### config.mk
export PLATFORM = ihp-sg13g2
export DESIGN_NAME = mul_seq
export DESIGN_NICKNAME = d
export VERILOG_FILES = /design/src/rtl/mul_seq.sv
export SDC_FILE = /design/constraint.sdc
export NUM_CORES = 1
export LEC_CHECK = 0
export ABC_AREA = 1
export CORE_MARGIN = 35
export CORE_UTILIZATION = 63
export DETAILED_ROUTE_END_ITERATION = 7
export DONT_BUFFER_PORTS = 1
export PLACE_DENSITY = 0.84
export SYNTH_ARGS = -nofsm -noshare
export SYNTH_HDL_FRONTEND = slang
export SYNTH_SLANG_ARGS = --single-unit
export TNS_END_PERCENT = 10
### constraint.sdc
create_clock -name clk -period 4.2 [get_ports clk]
set_input_delay 0.21 -clock clk [delete_from_list [all_inputs] [get_ports clk]]
set_output_delay 0.21 -clock clk [all_outputs]
set_load 0.005 [all_outputs]
### src/rtl/mul_seq.sv
// -----------------------------------------------------------------------------
// mul_seq
//
// Iterative multiply sequencer for the execute stage. A MUL held in EX is
// accepted from IDLE: both operands are latched and a radix-2 shift-add
// multiply runs one multiplier bit per cycle. It exits early once the
// remaining multiplier bits are all zero. While the multiply is accepted or
// running, the front of the pipeline is stalled. The low N bits of the
// product are presented for one cycle in DONE.
//
// Handshake: start_E is a level request. It is held by the pipeline while
// stall_E is high. It is consumed only in IDLE, and only when flush_E is low.
// done_E is a single-cycle pulse, and result_E is meaningful only while
// done_E is high. flush_E aborts whatever is in flight at the next edge.
//
// Ports
//   clk        pipeline clock, rising edge
//   reset      asynchronous, active-high; clears state and all datapath regs
//   start_E    EX holds a valid MUL
//   flush_E    EX instruction squashed; abort, no done_E for it
//   opA_E      multiplicand
//   opB_E      multiplier
//   stall_E    freeze PC, IF/ID, ID/EX this cycle
//   busy       state is not IDLE
//   done_E     one-cycle completion pulse
//   result_E   product mod 2^N
//   state_dbg  current FSM state, for observation only
// -----------------------------------------------------------------------------
module mul_seq #(
    parameter int unsigned N = 64
) (
    input  logic         clk,
    input  logic         reset,
    input  logic         start_E,
    input  logic         flush_E,
    input  logic [N-1:0] opA_E,
    input  logic [N-1:0] opB_E,
    output logic         stall_E,
    output logic         busy,
    output logic         done_E,
    output logic [N-1:0] result_E,
    output logic [1:0]   state_dbg
);

    // cnt must be able to hold the value N itself.
    localparam int unsigned CW = $clog2(N) + 1;

    typedef enum logic [1:0] {
        IDLE = 2'd0,
        RUN  = 2'd1,
        DONE = 2'd2
    } state_t;

    state_t        state_q, state_d;
    logic [N-1:0]  mcand_q, mcand_d;
    logic [N-1:0]  mplier_q, mplier_d;
    logic [N-1:0]  acc_q, acc_d;
    logic [CW-1:0] cnt_q, cnt_d;
    logic [CW-1:0] cnt_inc;

    assign cnt_inc = cnt_q + CW'(1);

    // -------------------------------------------------------------------------
    // State and datapath registers
    // -------------------------------------------------------------------------
    always_ff @(posedge clk or posedge reset) begin
        if (reset) begin
            state_q  <= IDLE;
            mcand_q  <= '0;
            mplier_q <= '0;
            acc_q    <= '0;
            cnt_q    <= '0;
        end else begin
            state_q  <= state_d;
            mcand_q  <= mcand_d;
            mplier_q <= mplier_d;
            acc_q    <= acc_d;
            cnt_q    <= cnt_d;
        end
    end

    // -------------------------------------------------------------------------
    // Next-state and datapath update
    // -------------------------------------------------------------------------
    always_comb begin
        state_d  = state_q;
        mcand_d  = mcand_q;
        mplier_d = mplier_q;
        acc_d    = acc_q;
        cnt_d    = cnt_q;

        if (flush_E) begin
            // The datapath is left as-is. It is reloaded at the next acceptance.
            state_d = IDLE;
        end else begin
            unique case (state_q)
                IDLE: begin
                    if (start_E) begin
                        mcand_d  = opA_E;
                        mplier_d = opB_E;
                        acc_d    = '0;
                        cnt_d    = '0;
                        // A zero multiplier finishes with no RUN cycles.
                        state_d  = (opB_E != '0) ? RUN : DONE;
                    end
                end
                RUN: begin
                    if (mplier_q[0]) begin
                        acc_d = acc_q + mcand_q;   // carry-out discarded
                    end
                    mcand_d  = mcand_q << 1;
                    mplier_d = mplier_q >> 1;
                    cnt_d    = cnt_inc;
                    // Stop early once no multiplier bits are left.
                    if ((mplier_d == '0) || (cnt_inc == CW'(N))) begin
                        state_d = DONE;
                    end
                end
                DONE: begin
                    // A start_E seen here still belongs to the retiring MUL.
                    state_d = IDLE;
                end
                default: begin
                    state_d = IDLE;
                end
            endcase
        end
    end

    // -------------------------------------------------------------------------
    // Outputs
    // -------------------------------------------------------------------------
    // Reset gates stall_E so that it is low for as long as reset is held,
    // even while a MUL still sits in EX.
    assign stall_E   = ~reset & ~flush_E &
                       (((state_q == IDLE) & start_E) | (state_q == RUN));
    assign busy      = (state_q != IDLE);
    assign done_E    = (state_q == DONE);
    assign result_E  = acc_q;
    assign state_dbg = state_q;

endmodule

### ihp-sg13g2_excerpts/config.mk
# Some lines of ihp-sg13g2/config.mk
# A value set with ?= is a default, which the design's own settings replace.
export DONT_USE_CELLS += \
sg13g2_lgcp_1 \
sg13g2_sighold \
sg13g2_slgcp_1 \
sg13g2_dfrbp_2
export MIN_ROUTING_LAYER    ?= Metal2
export MAX_ROUTING_LAYER    ?= Metal5
### ihp-sg13g2_excerpts/tech.lef
# Some lines of ihp-sg13g2/lef/sg13g2_tech.lef
LAYER Metal2
  TYPE ROUTING ;
  DIRECTION VERTICAL ;
  PITCH 0.48 ;
  WIDTH 0.20 ;
END Metal2
LAYER Metal3
  TYPE ROUTING ;
  DIRECTION HORIZONTAL ;
  PITCH 0.42 ;
  WIDTH 0.20 ;
END Metal3
LAYER Metal4
  TYPE ROUTING ;
  DIRECTION VERTICAL ;
  PITCH 0.48 ;
  WIDTH 0.20 ;
END Metal4
LAYER Metal5
  TYPE ROUTING ;
  DIRECTION HORIZONTAL ;
  PITCH 0.42 ;
  WIDTH 0.20 ;
END Metal5
# Some lines of ihp-sg13g2/lef/sg13g2_stdcell.lef
SITE CoreSite
  CLASS CORE ;
  SIZE 0.48 BY 3.78 ;
END CoreSite
### ihp-sg13g2_excerpts/setRC.tcl
# Some lines of ihp-sg13g2/setRC.tcl
# kohm/um and pF/um, for estimates until the routed wires are extracted.
set_layer_rc -layer Metal2 -resistance 2.53519E-03 -capacitance 1.69121E-04
set_layer_rc -layer Metal3 -resistance 1.54329E-03 -capacitance 1.82832E-04
set_layer_rc -layer Metal4 -resistance 6.31424E-04 -capacitance 1.66454E-04
set_layer_rc -layer Metal5 -resistance 6.84051E-04 -capacitance 8.57431E-05
set_wire_rc -signal -resistance 2.07259E-03 -capacitance 1.73072E-04
set_wire_rc -clock -resistance 2.48603E-03 -capacitance 1.44812E-04
### ihp-sg13g2_excerpts/cells.lib
/* Parts of the Liberty data used for synthesis and timing (excerpt, values as in the source). It
   holds, for a selection of cell families, the type with the most total area after synthesis of the
   first run. It also covers part of the worst setup path after synthesis of the first run. Some of
   that path's arcs have their delay table, with only the index points near the path's slews and
   loads. Where several tables fit an arc's edges, the slowest sets its delay; tables that set no
   delay on this path are left out. Everything else is left out. */
/* ihp-sg13g2/lib/sg13g2_stdcell_typ_1p20V_25C.lib */
library (sg13g2_stdcell_typ_1p20V_25C) {
  delay_model : table_lookup;
  capacitive_load_unit (1,pf);
  leakage_power_unit : "1pW";
  time_unit : "1ns";
  voltage_unit : "1V";
  nom_temperature : 25;
  nom_voltage : 1.2;
  operating_conditions (sg13g2_stdcell_typ_1p20V_25C) {
    process : 1;
    temperature : 25;
    voltage : 1.2;
  }
  lu_table_template (TIMING_DELAY_7x7ds1) {
    variable_1 : input_net_transition;
    variable_2 : total_output_net_capacitance;
  }
  cell (sg13g2_dfrbpq_1) {
    area : 48.9888;
    cell_leakage_power : 510.516;
    pin (Q) {
      direction : "output";
      function : "IQ";
      timing () {
        related_pin : "CLK";
        timing_sense : non_unate;
        timing_type : rising_edge;
        cell_rise (TIMING_DELAY_7x7ds1) {
          index_1 ("0.0186, 0.0966");
          index_2 ("0.001, 0.0234");
          values ( \
            "0.156312, 0.221556", \
            "0.193883, 0.259702" \
          );
        }
      }
    }
    pin (CLK) {
      direction : "input";
      capacitance : 0.00276968;
    }
    pin (D) {
      direction : "input";
      capacitance : 0.00141962;
    }
    pin (RESET_B) {
      direction : "input";
      capacitance : 0.00508666;
    }
    ff (IQ,IQN) {
      clear : "RESET_B'";
      clocked_on : "CLK";
      next_state : "D";
    }
  }
  cell (sg13g2_inv_1) {
    area : 5.4432;
    cell_leakage_power : 63.0032;
    pin (Y) {
      direction : "output";
      function : "!(A)";
    }
    pin (A) {
      direction : "input";
      capacitance : 0.00286745;
    }
  }
  cell (sg13g2_nand2_1) {
    area : 7.2576;
    pin (Y) {
      direction : "output";
      function : "!(A*B)";
      timing () {
        related_pin : "A";
        timing_sense : negative_unate;
        timing_type : combinational;
        cell_rise (TIMING_DELAY_7x7ds1) {
          index_1 ("0.0186, 0.0966");
          index_2 ("0.001, 0.0234");
          values ( \
            "0.022718, 0.0868603", \
            "0.0437056, 0.129513" \
          );
        }
      }
    }
    pin (A) {
      direction : "input";
      capacitance : 0.00288593;
    }
    pin (B) {
      direction : "input";
      capacitance : 0.00297812;
    }
  }
  cell (sg13g2_nand3_1) {
    area : 9.072;
    pin (Y) {
      direction : "output";
      function : "!(A*B*C)";
      timing () {
        related_pin : "A";
        timing_sense : negative_unate;
        timing_type : combinational;
        cell_fall (TIMING_DELAY_7x7ds1) {
          index_1 ("0.0186, 0.0966");
          index_2 ("0.001, 0.0234");
          values ( \
            "0.0439296, 0.180243", \
            "0.0694206, 0.217081" \
          );
        }
      }
    }
    pin (A) {
      direction : "input";
      capacitance : 0.00287977;
    }
    pin (B) {
      direction : "input";
      capacitance : 0.00300949;
    }
    pin (C) {
      direction : "input";
      capacitance : 0.00297917;
    }
  }
  cell (sg13g2_o21ai_1) {
    area : 9.072;
    cell_leakage_power : 126.64;
    pin (Y) {
      direction : "output";
      function : "!((A1+A2)*B1)";
    }
    pin (A1) {
      direction : "input";
      capacitance : 0.00337155;
    }
    pin (A2) {
      direction : "input";
      capacitance : 0.0033406;
    }
    pin (B1) {
      direction : "input";
      capacitance : 0.00320963;
    }
  }
  cell (sg13g2_xor2_1) {
    area : 14.5152;
    pin (X) {
      direction : "output";
      function : "(A^B)";
      timing () {
        related_pin : "B";
        timing_sense : positive_unate;
        timing_type : combinational;
        when : "!A";
        cell_rise (TIMING_DELAY_7x7ds1) {
          index_1 ("0.0186, 0.0966, 0.174");
          index_2 ("0.001, 0.0234");
          values ( \
            "0.0748588, 0.203347", \
            "0.106176, 0.236836", \
            "0.127468, 0.258204" \
          );
        }
      }
    }
    pin (A) {
      direction : "input";
      capacitance : 0.00574527;
    }
    pin (B) {
      direction : "input";
      capacitance : 0.00513561;
    }
  }
}
# == Cells and area after synthesis of the first run, for the excerpt's cell types ==
# synth_cells_by_type
lib_cell,n,total_area_um2
dfrbpq_1,201,9846.7
o21ai_1,221,2004.9
inv_1,273,1486.0
nand2_1,165,1197.5
nand3_1,29,263.1
xor2_1,4,58.1
types not in the excerpt (24),679,6481.8
all cells,1572,21338.1

# == Slew, load and delay along the worst setup path after synthesis of the first run ==
# OpenSTA, ideal clock, no wires.
# synth_launch
kind,reg-to-reg
launch_clk_at_ns,0.0000
# synth_arcs
lib_cell,pins,edge_in_out,in_slew_ns,fanout,load_pF,arc_delay_ns,out_arrival_ns
dfrbpq_1,CLK to Q,rise to rise,0.0000,4,0.0164,0.1921,0.1921
xor2_1,B to X,rise to rise,0.0763,2,0.0087,0.1426,0.3348
nand2_2,A to Y,rise to fall,0.1019,3,0.0138,0.0839,0.4187
nand2_2,A to Y,fall to rise,0.0660,2,0.0087,0.0453,0.4639
nand2_2,A to Y,rise to fall,0.0399,2,0.0083,0.0505,0.5145
nand2_2,A to Y,fall to rise,0.0408,2,0.0059,0.0336,0.5480
nand3_1,A to Y,rise to fall,0.0268,2,0.0084,0.0918,0.6398
nand2_2,A to Y,fall to rise,0.0939,2,0.0059,0.0479,0.6877
nand3_1,A to Y,rise to fall,0.0372,2,0.0084,0.0957,0.7834
nand2_2,A to Y,fall to rise,0.0946,3,0.0088,0.0538,0.8373
nand3_1,A to Y,rise to fall,0.0426,1,0.0055,0.0799,0.9171
nand2_2,A to Y,fall to rise,0.0740,2,0.0108,0.0514,0.9686
[17 not listed],n/a,n/a,n/a,n/a,n/a,n/a,n/a
nand2_2,A to Y,fall to rise,0.0349,3,0.0121,0.0417,1.8219
nand2_2,A to Y,rise to fall,0.0453,1,0.0055,0.0455,1.8674
nand2_2,A to Y,fall to rise,0.0341,2,0.0108,0.0393,1.9067
nand2_2,A to Y,rise to fall,0.0427,1,0.0055,0.0447,1.9514
nand2_2,A to Y,fall to rise,0.0349,2,0.0108,0.0396,1.9910
nand2_2,A to Y,rise to fall,0.0423,1,0.0055,0.0446,2.0356
nand2_2,A to Y,fall to rise,0.0349,3,0.0165,0.0484,2.0840
nand2_2,A to Y,rise to fall,0.0532,2,0.0057,0.0483,2.1322
nand2_1,A to Y,fall to rise,0.0359,1,0.0057,0.0418,2.1740
nand2_2,A to Y,rise to fall,0.0479,1,0.0028,0.0400,2.2140
nand3_1,A to Y,fall to rise,0.0296,1,0.0057,0.0428,2.2568
nand2_2,A to Y,rise to fall,0.0466,1,0.0014,0.0363,2.2931
# synth_path_end
arrival_time_ns,2.2931
required_time_ns,4.0812
slack_ns,1.7881

==> reports/results.txt, run 1 <==
The flow ran to the end, and the final reports show no timing, DRC or antenna violations. The worst setup path is captured at a flip-flop. Cell repeated most along the worst path: nand2_2.

The setup TNS came out at 0 ns. The number of clock buffers added by TritonCTS is 31. The longest clock path from root to sink contains 3 buffers. Setup violations remaining at the end of the flow were counted as 0. After synthesis, the largest area contributor takes up 46.1% of total cell area. The post-route DRC violation count was 0; the final design utilization was 71.3%. In this run, synthesis produced a sequential element count of 201. Counting every sink on the clock net gives 201. The run gives 1 as the number of synthesis warnings. Of the synthesized area, sequential elements account for 46.1%. The logs give 8.38 mW for the overall power and 694 for the first-iteration detailed-routing DRC count. Global routing consumed, over all layers together, 9.42% of the routing resources.

The H-tree was split into 2 levels. The power per cell area came out at 360 nW/um^2. In this run the count of I/O pins placed on the die edge is 201.

Synthesis produced 1,572 cells. Initial antenna violation count: 0. The flow inserted 0 tap cells. Largest delay contributor family on the critical path: simple AND/OR/NAND/NOR gates. The number of maximum-capacitance violations came out at 0. The initial utilization of the core area, before any placement, comes to 65.3%. Routability-driven placement finished with a final weighted congestion of 0.542.

The slowest stage of the critical path belongs to the cell dfrbpq_1. Entering global routing, the biggest net connects 9 pins. The count of buffers inserted at the top-level ports is 0, and the remaining antenna violation count is 0. Clock edge transition at the registers on the reported setup and hold paths: 0.03 ns. Data on the critical path is required at its endpoint by 4.39 ns. Setup repair after global routing left no endpoint under its margin. The worst pin sits at a relative slew slack of 85.5%. For this run, the top clock speed supported by timing is 346 MHz.

The total congestion overflow was 0; the static leakage was 732 nW. TritonCTS built the clock tree. The first global-routing pass estimated 73,000 microns of wire. Detailed routing inserted a total of 11.0k vias.

The netlist uses 30 different library cells. The average detailed-routed wire length per instance is 28.9 microns. The biggest area contributor in the post-synthesis netlist is dfrbpq_1.

Using the TritonRoute via totals, the vias-per-cell ratio works out to 6.59. The final antenna diode count is 0. Post-cts sizing count: 0.

The cell area that synthesis handed to floorplanning was 21,300 sq um. The count of buffer and inverter cells on the critical path was 0; the Metal4 wire length was 2500 microns. The critical path is of the reg2reg type. The start point of the worst hold path is opA_E[36].

The core region is 32,700 sq um. The root buffer selected by CTS is buf_8. Wire segments on Metal3 add up to 21,400 microns in the final route. The maximum vdd drop was 6.80 mV. The cell with the most instances after synthesis is inv_1.

The run gives 0 as the total count of max-transition violations in the final report. Subtracting the final worst setup slack from the clock period gives 2.89 ns. Setup slack on the worst reg-to-reg path comes out at 1.31 ns.

Between clock sinks in the finished design, the worst skew comes to 0.0112 ns. The first-pass iteration count of the detailed router came out at 5. The post-layout instance area was 23,300 sq um. The run gives 47 as the number of core rows.

The min-delay analysis places its worst path in the category in2reg. The number of max-fanout violations in the final report is 0. By area the synthesized netlist is led by dfrbpq_1, o21ai_1, inv_1. For this run, the leading register cell type out of synthesis is dfrbpq_1.

Along the worst path, the maximum fanout reaches 4. In this run the vertical extent of the chip is 254 microns. The worst hold path depth came out at 2. Counting instances in the post-synthesis netlist gives the leading cell types as inv_1, o21ai_1, dfrbpq_1. The maximum single-stage delay on the critical path works out to 0.26 ns. For the number of hold-slack violations in the final timing report, the log shows 0.

Post-synth net total: 1,704. In this run the cell area measured after placement is 21,700 sq um. The HPWL after detailed placement is 38,700 microns. The worst reg2reg path depth was 40. At the end of the flow, the number of nets in the layout was 1,798. The tools report the reg-to-reg endpoint as result_E[63]. The average instance in the mapped netlist occupies 13.6 sq um. The die is 254 microns wide. Aggregate routed wire length: 48,200 microns.

The hold path endpoint was mcand_q[36]. Of the cells placed in the final design, the portion with a size suffix greater than 1 is 7.49%. STA classifies the critical path startpoint as a flip-flop. Dividing the final minimum period by the clock period gives 68.8%. The area growth from synthesis to layout is 9.05%.

Data on the critical path arrives at its endpoint at 3.08 ns. The clock reaches the later pin of the worst-skew pair after 0.30 ns. The detailed router put a total of 24,300 microns of wire on Metal2. Launch instance of the worst register-to-register path: result_E[1]. Slew of the pin with the lowest slew margin: 0.364 ns. Counting the fill cells in the layout gives 1,523.

The via count of the first global-routing pass is 10.8k, and the overall die area is 64,500 sq um.
## placed cells by master (no fill, tap or decap), types with 10 or more instances in the layout
cell | synthesis | routed
inv_1 | 273 | 274
nand2_2 | 86 | 86
o21ai_1 | 221 | 221
and2_1 | 11 | 11
nand3_1 | 29 | 29
nand4_1 | 23 | 23
dfrbpq_1 | 201 | 201
nand2b_1 | 14 | 14
nor2b_1 | 31 | 31
xnor2_1 | 16 | 16
nor4_1 | 20 | 20
dlygate4sd3_1 | 0 | 10
a21oi_1 | 115 | 115
buf_16 | 0 | 29
nand2_1 | 165 | 165
nor2_1 | 143 | 143
a22oi_1 | 123 | 123
buf_1 | 53 | 107
## metal layers
| metal | up-vias | GRT usage [%] | share of wire (%) |
|---|---|---|---|
| Metal5 | - | 0 | 0 |
| Metal4 | 0 | 0.496 | 5.2 |
| Metal3 | 396 | 15.1 | 44 |
| Metal2 | 5036 | 22.8 | 50 |
| Metal1 | 5564 | - | - |
## sequential cells by signal, summed over array words and instances, names as in the netlist
| signal | cells |
|---|---|
| mcand_q | 64 |
| mplier_q | 64 |
| result_E | 64 |
| cnt_q | 7 |
| state_dbg | 2 |
## worst reg2reg max path: cells and delay by family, from the launching register on
kind             cells  stage delay, ns
AND/OR/NAND/NOR     39            2.33
flip-flops           1            0.26
XOR/XNOR             1            0.18
## final cells by class
class                      instances  area (sq um)  share of cell area [%]
clock buffer                      34          1430                    6.16
clock inverter                     1          5.44                  0.0234
inverter                         274          1490                    6.42
multi-input combinational       1041          9560                    41.1
sequential                       201          9850                    42.3
timing repair buffer             117           940                    4.04
## worst max path at each step
stage	from	endpoint	slack, ns	cells past startpoint
final	result_E[1]	result_E[63]	1.31	40
after global routing	result_E[1]	result_E[63]	1.06	40
after CTS	result_E[1]	result_E[63]	1.34	40
after detailed placement	result_E[1]	result_E[63]	1.36	40
after global placement	result_E[1]	result_E[60]	1.51	37
after floorplan	reset	cnt_q[0]	0.37	1
## kinds of logic after synthesis
kind of cell / count (synthesis) / synth area share [%]
compound gates: 473 / 21.4
xor+xnor: 20 / 1.36
buf+inv: 330 / 9.09
flops: 201 / 46.1
simple gates: 548 / 22.0
## through the flow
step	worst slack, ns	hold WS [ns]	cells
2_1_floorplan	0.375	0.272	1572
3_3_place_gp	1.51	0.284	1623
3_5_place_dp	1.36	0.292	1623
4_1_cts	1.34	0.00212	1660
5_1_grt	1.06	0.0000988	1668
6_report	1.31	0.0222	1668
## power breakdown
group	switching, mW	total (mW)	internal [mW]
Sequential	0.629	4.45	3.82
Clock	0.555	1.64	1.08
Combinational	1.47	2.29	0.819
## what timing repair did
action                                  4_1_cts  5_1_grt
setup buffers                                 0        0
hold buffers                                  2        8
endpoints found under the setup margin        0        0
endpoints found under the hold margin         2        8
(Power assumes the default switching activity.)
==> run 2: changes to the inputs <==
--- a/config.mk
+++ b/config.mk
@@ -5,12 +5,12 @@
 export SDC_FILE = /design/constraint.sdc
 export NUM_CORES = 1
 export LEC_CHECK = 0
-export ABC_AREA = 1
+export ABC_AREA = 0
 export CORE_MARGIN = 35
 export CORE_UTILIZATION = 63
 export DETAILED_ROUTE_END_ITERATION = 7
 export DONT_BUFFER_PORTS = 1
-export PLACE_DENSITY = 0.84
+export PLACE_DENSITY = 0.83
 export SYNTH_ARGS = -nofsm -noshare
 export SYNTH_HDL_FRONTEND = slang
 export SYNTH_SLANG_ARGS = --single-unit
==> constraint.sdc (replaced) <==
create_clock -name clk -period 2.9 [get_ports clk]
set_input_delay 0.145 -clock clk [delete_from_list [all_inputs] [get_ports clk]]
set_output_delay 0.145 -clock clk [all_outputs]
set_load 0.005 [all_outputs]
==> reports/results.txt, run 2 <==
The flow ran to the end, and the final reports show no timing, DRC or antenna violations. The run gives 13.5k as the via count of the first global-routing pass. Using the TritonRoute via totals, the vias-per-cell ratio works out to 7.34. The first routing iteration left 1,225 violations. CTS placed an instance of buf_8 at the clock tree root. The tools report the sort of element at the end of the critical path as a flip-flop. Setup repair after global routing left no endpoint under its margin. Number of hold-slack violations in the final timing report: 0.

Pin count of the biggest net entering global routing: 9. The first global-routing pass estimated 95,900 microns of wire. Traced cell by cell, the critical path runs through xor2_1 > nand4_1 > or2_1 > or3_1 > nor3_2 > o21ai_1 > o21ai_1 > nor4_2 > nor3_2 > a21o_1 > o21ai_1 > xnor2_1 > o21ai_1 > nor2b_1.

The reg2reg setup slack was 0.15 ns; the clock edge transition at the registers on the reported setup and hold paths was 0.03 ns. Data on the critical path is required at its endpoint by 3.08 ns. Sequential elements use 38.3% of the synthesized area.

The worst hold path belongs to the class in2async. The logs give 25,700 sq um for the cell area after synthesis and 0 for the total count of max-transition violations in the final report. The static leakage came out at 914 nW. Area growth from synthesis to layout: 10.7%. The worst reg2reg path depth is 14, and the CTS H-tree depth is 2. Counting every instance in the synthesized netlist gives 1,858. The overall global routing resource usage is 10.9%, and the area of the core region is 39,600 sq um.

The total congestion overflow came out at 0. The die boundary width was 272 microns. The worst slew margin relative to its limit was 79.4%. By instance count, the cell type seen most on the critical path is o21ai_1. For the maximum vdd drop, the log shows 13.0 mV. The run gives 31 as the number of CTS-inserted buffers.

Cell with the most instances after synthesis: o21ai_1. In the routed design, unresolved DRC markers number 0. For this configuration, the core starts out at a cell density of 64.9%. For the initial antenna violation count, the log shows 0.

Summing all flip-flop and latch instances after layout gives 9850 sq um. The launch instance of the worst register-to-register path was result_E[23]. The area share of the largest cell type after synthesis is 38.3%. In this run the critical register-to-register path is captured at result_E[52]. The tools report the inserted tap cell count as 0. The area taken by multi-input logic gates is 13,400 sq um, and the remaining antenna violation count is 0. Leaving out fill and tap cells, the most frequent cells in the layout are o21ai_1, dfrbpq_1, buf_1. Post-synth net total: 1,990. Along the worst path, the maximum fanout reaches 8.

Input and output buffers added on the ports amount to 0. Static timing analysis puts the maximum clock frequency at 364 MHz. After detailed routing, the average wire length per cell comes to 32.5 microns. Data arrives at the worst endpoint at 2.93 ns.

Synthesis inferred 201 register bits. TritonCTS built the clock tree. After synthesis, the most frequently instantiated cells are o21ai_1, dfrbpq_1, buf_1.

The most common cell after layout, fill and taps aside was o21ai_1. The tools report the overall die area as 74,000 sq um. Flip-flop cell with the highest count after synthesis: dfrbpq_1. The total setup buffers inserted after CTS is 0. The clock passes through at most 3 buffers. Setup slack closes at 0.152 ns. Cell with the biggest individual delay on the critical path: dfrbpq_1.

For the post-cts sizing count, the log shows 0. The routed layout has 14.4k vias. At the pin with the least slew margin, the transition time is 0.517 ns. Summed over all nets, the half-perimeter wirelength after detailed placement is 46,800 microns. In this run the power density over the cells is 471 nW/um^2.

In the final design database the tool counted 2,096 nets. The number of core rows is 52, and the synthesized area divided by synthesized cell count is 13.8 sq um. Maximum single-stage delay on the critical path: 0.30 ns. The first TritonRoute pass finished after 5 iterations. Across the routed clock network, the largest skew measured is 0.0114 ns. The logs give 201 for the number of sinks driven by the clock tree and 0.564 for the final weighted congestion in routability-driven placement.

The later pin in the worst-skew pair is clocked with a latency of 0.31 ns. The ratio of cells with drive above 1 in the final layout is 3.00%. The tools report the setup TNS as 0 ns.

After clock tree synthesis, the flow added hold-fix buffers numbering 128. The netlist uses 36 different library cells. Share of the clock period used by the worst path after layout: 94.8%. STA classifies the critical path startpoint as a flip-flop. The die extent in y is 272 microns, and the final count of negative-setup-slack endpoints is 0. The logs give 1,730 for the filler cell count and 63,900 microns for the aggregate routed wire length. The worst setup path is of the reg2reg kind. The run gives 1 as the number of synthesis warnings. Yosys attributes the largest share of cell area to dfrbpq_1, o21ai_1, a22oi_1. Of all cell types, the one taking the most synthesized area is dfrbpq_1. The final antenna diode count is 0, and the minimum clock period is 2.75 ns.

The run gives 0.281 ns as the worst slack after detailed placement. For this design the top-level I/O count stands at 201. The tool flagged a number of max-cap violations equal to 0. The number of max-fanout violations in the final report came out at 0.
[run 2: changes by cell type after synthesis, moves of 37 or more]
cell,change
a21o_1,+44
a22oi_1,+37
o21ai_1,+61
xnor2_1,+39
nand2_2,-85
buf_1,+130
nand2_1,-49
nand2b_1,+132
nor2_1,-38
inv_1,-212
nor3_1,+38
[run 2: cell type report]
cell class	count	area share, %
flip-flops and latches	201	34.6
repair buffers	317	12.2
inverters	61	1.17
multi-input cells	1352	47.0
clock inverters	1	0.0191
clock buffers	34	5.03
[run 2: through the flow]
stage / power, mW / instances / util [%] / instance area [sq um] / hold WS (ns)
floorplan: 9.93 / 1858 / - / 25700 / 0.248
global placement: 10.5 / 1802 / 62.9 / 24900 / 0.257
detailed placement: 10.7 / 1802 / 62.9 / 24900 / 0.258
CTS: 13.3 / 1965 / 71.8 / 28500 / 0.000952
global route: 14.1 / 1966 / 71.9 / 28500 / 0.0452
finish: 13.4 / 1966 / 71.9 / 28500 / 0.0638
[run 2: worst max-delay path: cells and delay by family, from the launching register on]
| kind | cells | cell delay, ns |
|---|---|---|
| compound gates | 5 | 0.78 |
| simple gates | 7 | 1.17 |
| flops | 1 | 0.30 |
| xor+xnor | 2 | 0.37 |
[run 2: routing by layer]
| layer | wire (microns) | vias up | track usage (%) |
|---|---|---|---|
| Metal4 | 5500 | 10 | 1.17 |
| Metal3 | 27100 | 818 | 16.4 |
| Metal1 | - | 6831 | - |
| Metal5 | 43 | - | 0 |
| Metal2 | 31300 | 6764 | 27.0 |
[run 2: cells by family (layout without fill, tap and decap cells)]
group | after synthesis | in the layout | share of synthesized area (%)
AND/OR/NAND/NOR | 650 | 650 | 22.8
AO/OA/AOI/OAI | 609 | 609 | 23.9
buffers and inverters | 305 | 413 | 9.70
flip-flops | 201 | 201 | 38.3
XOR/XNOR | 89 | 89 | 5.03
multiplexers | 4 | 4 | 0.282
[run 2: worst max path at each step]
stage / from / endpoint / slack [ns] / cells past startpoint
floorplan: result_E[35] / result_E[62] / 0.72 / 19
CTS: result_E[23] / result_E[57] / 0.20 / 14
global placement: result_E[0] / result_E[57] / 0.41 / 14
finish: result_E[23] / result_E[52] / 0.15 / 14
global route: result_E[23] / result_E[57] / 0.004 / 14
detailed placement: result_E[23] / result_E[57] / 0.28 / 14
[run 2: power by group]
group          switching [mW]  internal, mW  total [mW]
Combinational            2.51          1.86        4.38
Clock                   0.855          1.57        2.43
Sequential               1.17          5.45        6.62
==> run 3: changes to the inputs <==
--- a/config.mk
+++ b/config.mk
@@ -11,6 +11,7 @@
 export DETAILED_ROUTE_END_ITERATION = 7
 export DONT_BUFFER_PORTS = 1
 export PLACE_DENSITY = 0.83
+export SKIP_LAST_GASP = 1
 export SYNTH_ARGS = -nofsm -noshare
 export SYNTH_HDL_FRONTEND = slang
 export SYNTH_SLANG_ARGS = --single-unit
==> constraint.sdc (replaced) <==
create_clock -name clk -period 2.7 [get_ports clk]
set_input_delay 0.135 -clock clk [delete_from_list [all_inputs] [get_ports clk]]
set_output_delay 0.135 -clock clk [all_outputs]
set_load 0.005 [all_outputs]
==> reports/results.txt, run 3 (synthesized netlist as in run 2, its figures left out) <==
The run finished with clean final reports. Counting the buffers created by CTS gives 31. The run gives 0 as the total count of max-transition violations in the final report. For this design the static power due to leakage is 896 nW. Global routing finished with a remaining overflow of 0. The tools report the number of core rows as 52. The first global-routing pass estimated 95,800 microns of wire. STA classifies the critical path startpoint as a flip-flop. Clock latency on the worst-skew pair: 0.31 ns. The die extent in y was 272 microns; the number of maximum-capacitance violations was 0. The multi-input combinational cells in the finished layout cover a total of 13,400 sq um. Count of buffer and inverter cells on the critical path: 0.

Counting along the longest clock path gives a buffer depth of 3. Measured in cells, the most critical reg-to-reg path has a length of 14. The worst pin sits at a relative slew slack of 79.7%. TritonCTS built the clock tree. In this run the number of H-tree levels came out at 2. The minimum clock period came out at 2.56 ns. The run gives 39,600 sq um as the area of the core region. During placement, the flow inserted port buffers numbering 0.

Across all hold checks on the routed design, the worst slack comes to 0.0358 ns. The logs give 0 ns for the setup TNS and 0 for the initial antenna violation count. The largest fanout of any net on the critical path came out at 8. The tools report the root buffer selected by CTS as buf_8. The data arrival time at the worst-slack endpoint was 2.74 ns; the clock edge transition at the registers on the reported setup and hold paths was 0.03 ns. The slew of the pin with the lowest slew margin is 0.509 ns, and the slack of the critical path is 0.139 ns. The filler cell count was 1,750.

The post-route clock skew came out at 0.0116 ns. In the final design database the tool counted 2,119 nets. The library cell used most frequently in the layout, excluding fill and tap cells, is o21ai_1. Grouping stages by cell kind, the critical path spends the most delay in simple AND/OR/NAND/NOR gates.

Across all layers, the routed design uses 14.5k vias. Timing would allow up to 390 MHz. In this run the remaining antenna-violating nets after routing total 0.

The path class of the tightest hold or removal check is in2async. Setup repair after global routing could not meet its margin everywhere. Dividing the detail-routed via count by the number of cells gives 7.28.

The die boundary width is 272 microns. The library cells used most frequently in the layout, excluding fill and tap cells, are o21ai_1, buf_1, dfrbpq_1. The first TritonRoute pass finished after 5 iterations. In the finished design, the share of the clock period the worst path needs comes to 94.9%. The post-route non-filler standard cell count came out at 1,989.

Timing analysis after detailed placement gives a worst setup slack of 0.144 ns. The via count of the first global-routing pass is 13.6k. For this run, the total global-route usage over all layers was measured as 10.9%. The tools report the number of max-fanout violations in the final report as 0.

Setup violations remaining at the end of the flow were counted as 0. The run gives 9 as the pin count of the biggest net entering global routing. In the routed design, unresolved DRC markers number 0. The number of sinks driven by the clock tree is 201. Number of hold-slack violations in the final timing report: 0. The maximum single-stage delay on the critical path was 0.28 ns; the maximum vdd drop was 7.19 mV. After detailed routing, the average wire length per cell comes to 32.2 microns. The category of the critical setup timing path was reg2reg.

For the HPWL after detailed placement, the log shows 47,000 microns. The final design utilization was 72.3%; the final antenna diode count was 0. The die covers 74,000 sq um. For this block, the routed nets add up to 64,100 microns of wire. The area growth from synthesis to layout is 11.5%.

In this run the critical register-to-register path is captured at result_E[52]. The cell with the biggest individual delay on the critical path was dfrbpq_1. The sort of element at the end of the critical path is a flip-flop.

For this design the ratio of total power to cell area is 505 nW/um^2. The sequential cells in the finished layout cover a total of 9850 sq um. Walking the worst path, the cells encountered are xor2_1 > nand4_1 > or4_1 > or3_1 > nand3_1 > a221oi_1 > nor3_2 > nor4_2 > nor3_2 > a21o_1 > o21ai_1 > xnor2_1 > o21ai_1 > nor2b_1. The launch instance of the worst register-to-register path is mcand_q[32]. The detailed router finished its first iteration with 1,153 violations. For the inserted tap cell count, the log shows 0.

Number of cells after detailed placement: 1,823. The I/O pin total came out at 201. At the worst endpoint, the required time is 2.88 ns.

At the end of routability-driven placement, the weighted congestion stood at 0.562. For this configuration, the core starts out at a cell density of 64.9%. Across all register-to-register paths, the minimum setup slack is 0.14 ns. Ratio of cells with drive above 1 in the final layout: 3.02%.
==> run 3: changes by cell type in the layout (fill, tap and decap cells not counted) <==
cell,change
buf_1,+23
buf_2,-2
buf_4,+2
nor4_1,-1
nor4_2,+1
==> run 3: timing repair <==
action                                 4_1_cts  5_1_grt
setup endpoints to repair                    0       10
hold buffers                               129        0
endpoints found under the hold margin      129        0
resized for setup                            0        1
setup buffers                                0        2
==> run 3: worst register-to-register path, stage by stage, from the launching register on <==
cell and delay (ns):
dfrbpq_1 0.28, xor2_1 0.19, nand4_1 0.20, or4_1 0.24, or3_1 0.15, nand3_1 0.05
a221oi_1 0.15, nor3_2 0.23, nor4_2 0.10, nor3_2 0.26, a21o_1 0.18, o21ai_1 0.06
xnor2_1 0.13, o21ai_1 0.09, nor2b_1 0.11
==> run 3: worst max-delay path by stage <==
stage                     slack [ns]            to          from  cells past startpoint
after floorplan                 0.52  result_E[62]  result_E[35]                     19
after global placement          0.24  result_E[52]  result_E[18]                     14
after detailed placement        0.14  result_E[52]  result_E[18]                     14
after CTS                       0.11  result_E[52]  result_E[18]                     14
after global routing           -0.05  result_E[52]   mcand_q[31]                     14
final                           0.14  result_E[52]   mcand_q[32]                     14
==> run 3: layout make-up <==
type	count	share of cell area, %
inverter	61	1.16
timing repair buffer	340	12.8
clock inverter	1	0.0190
clock buffer	34	5.00
multi-input combinational	1352	46.7
sequential	201	34.4
==> run 3: metal layers <==
layer	share of wire (%)	wire [microns]	global-route usage, %	vias to the layer above
Metal1	-	-	-	6865
Metal2	49	31400	27.0	6761
Metal3	42	27100	16.5	845
Metal4	8.8	5610	1.33	10
Metal5	0.030	19	0	-
==> run 3: stage by stage <==
stage	area, sq um	power [mW]
final	28700	14.5
after detailed placement	25100	11.5
after CTS	28600	14.3
after global routing	28700	15.2
after floorplan	25700	10.7
after global placement	25100	11.3
==> run 3: power breakdown <==
part	internal [mW]	switching, mW
Sequential	5.85	1.24
Combinational	2.03	2.74
Clock	1.69	0.913
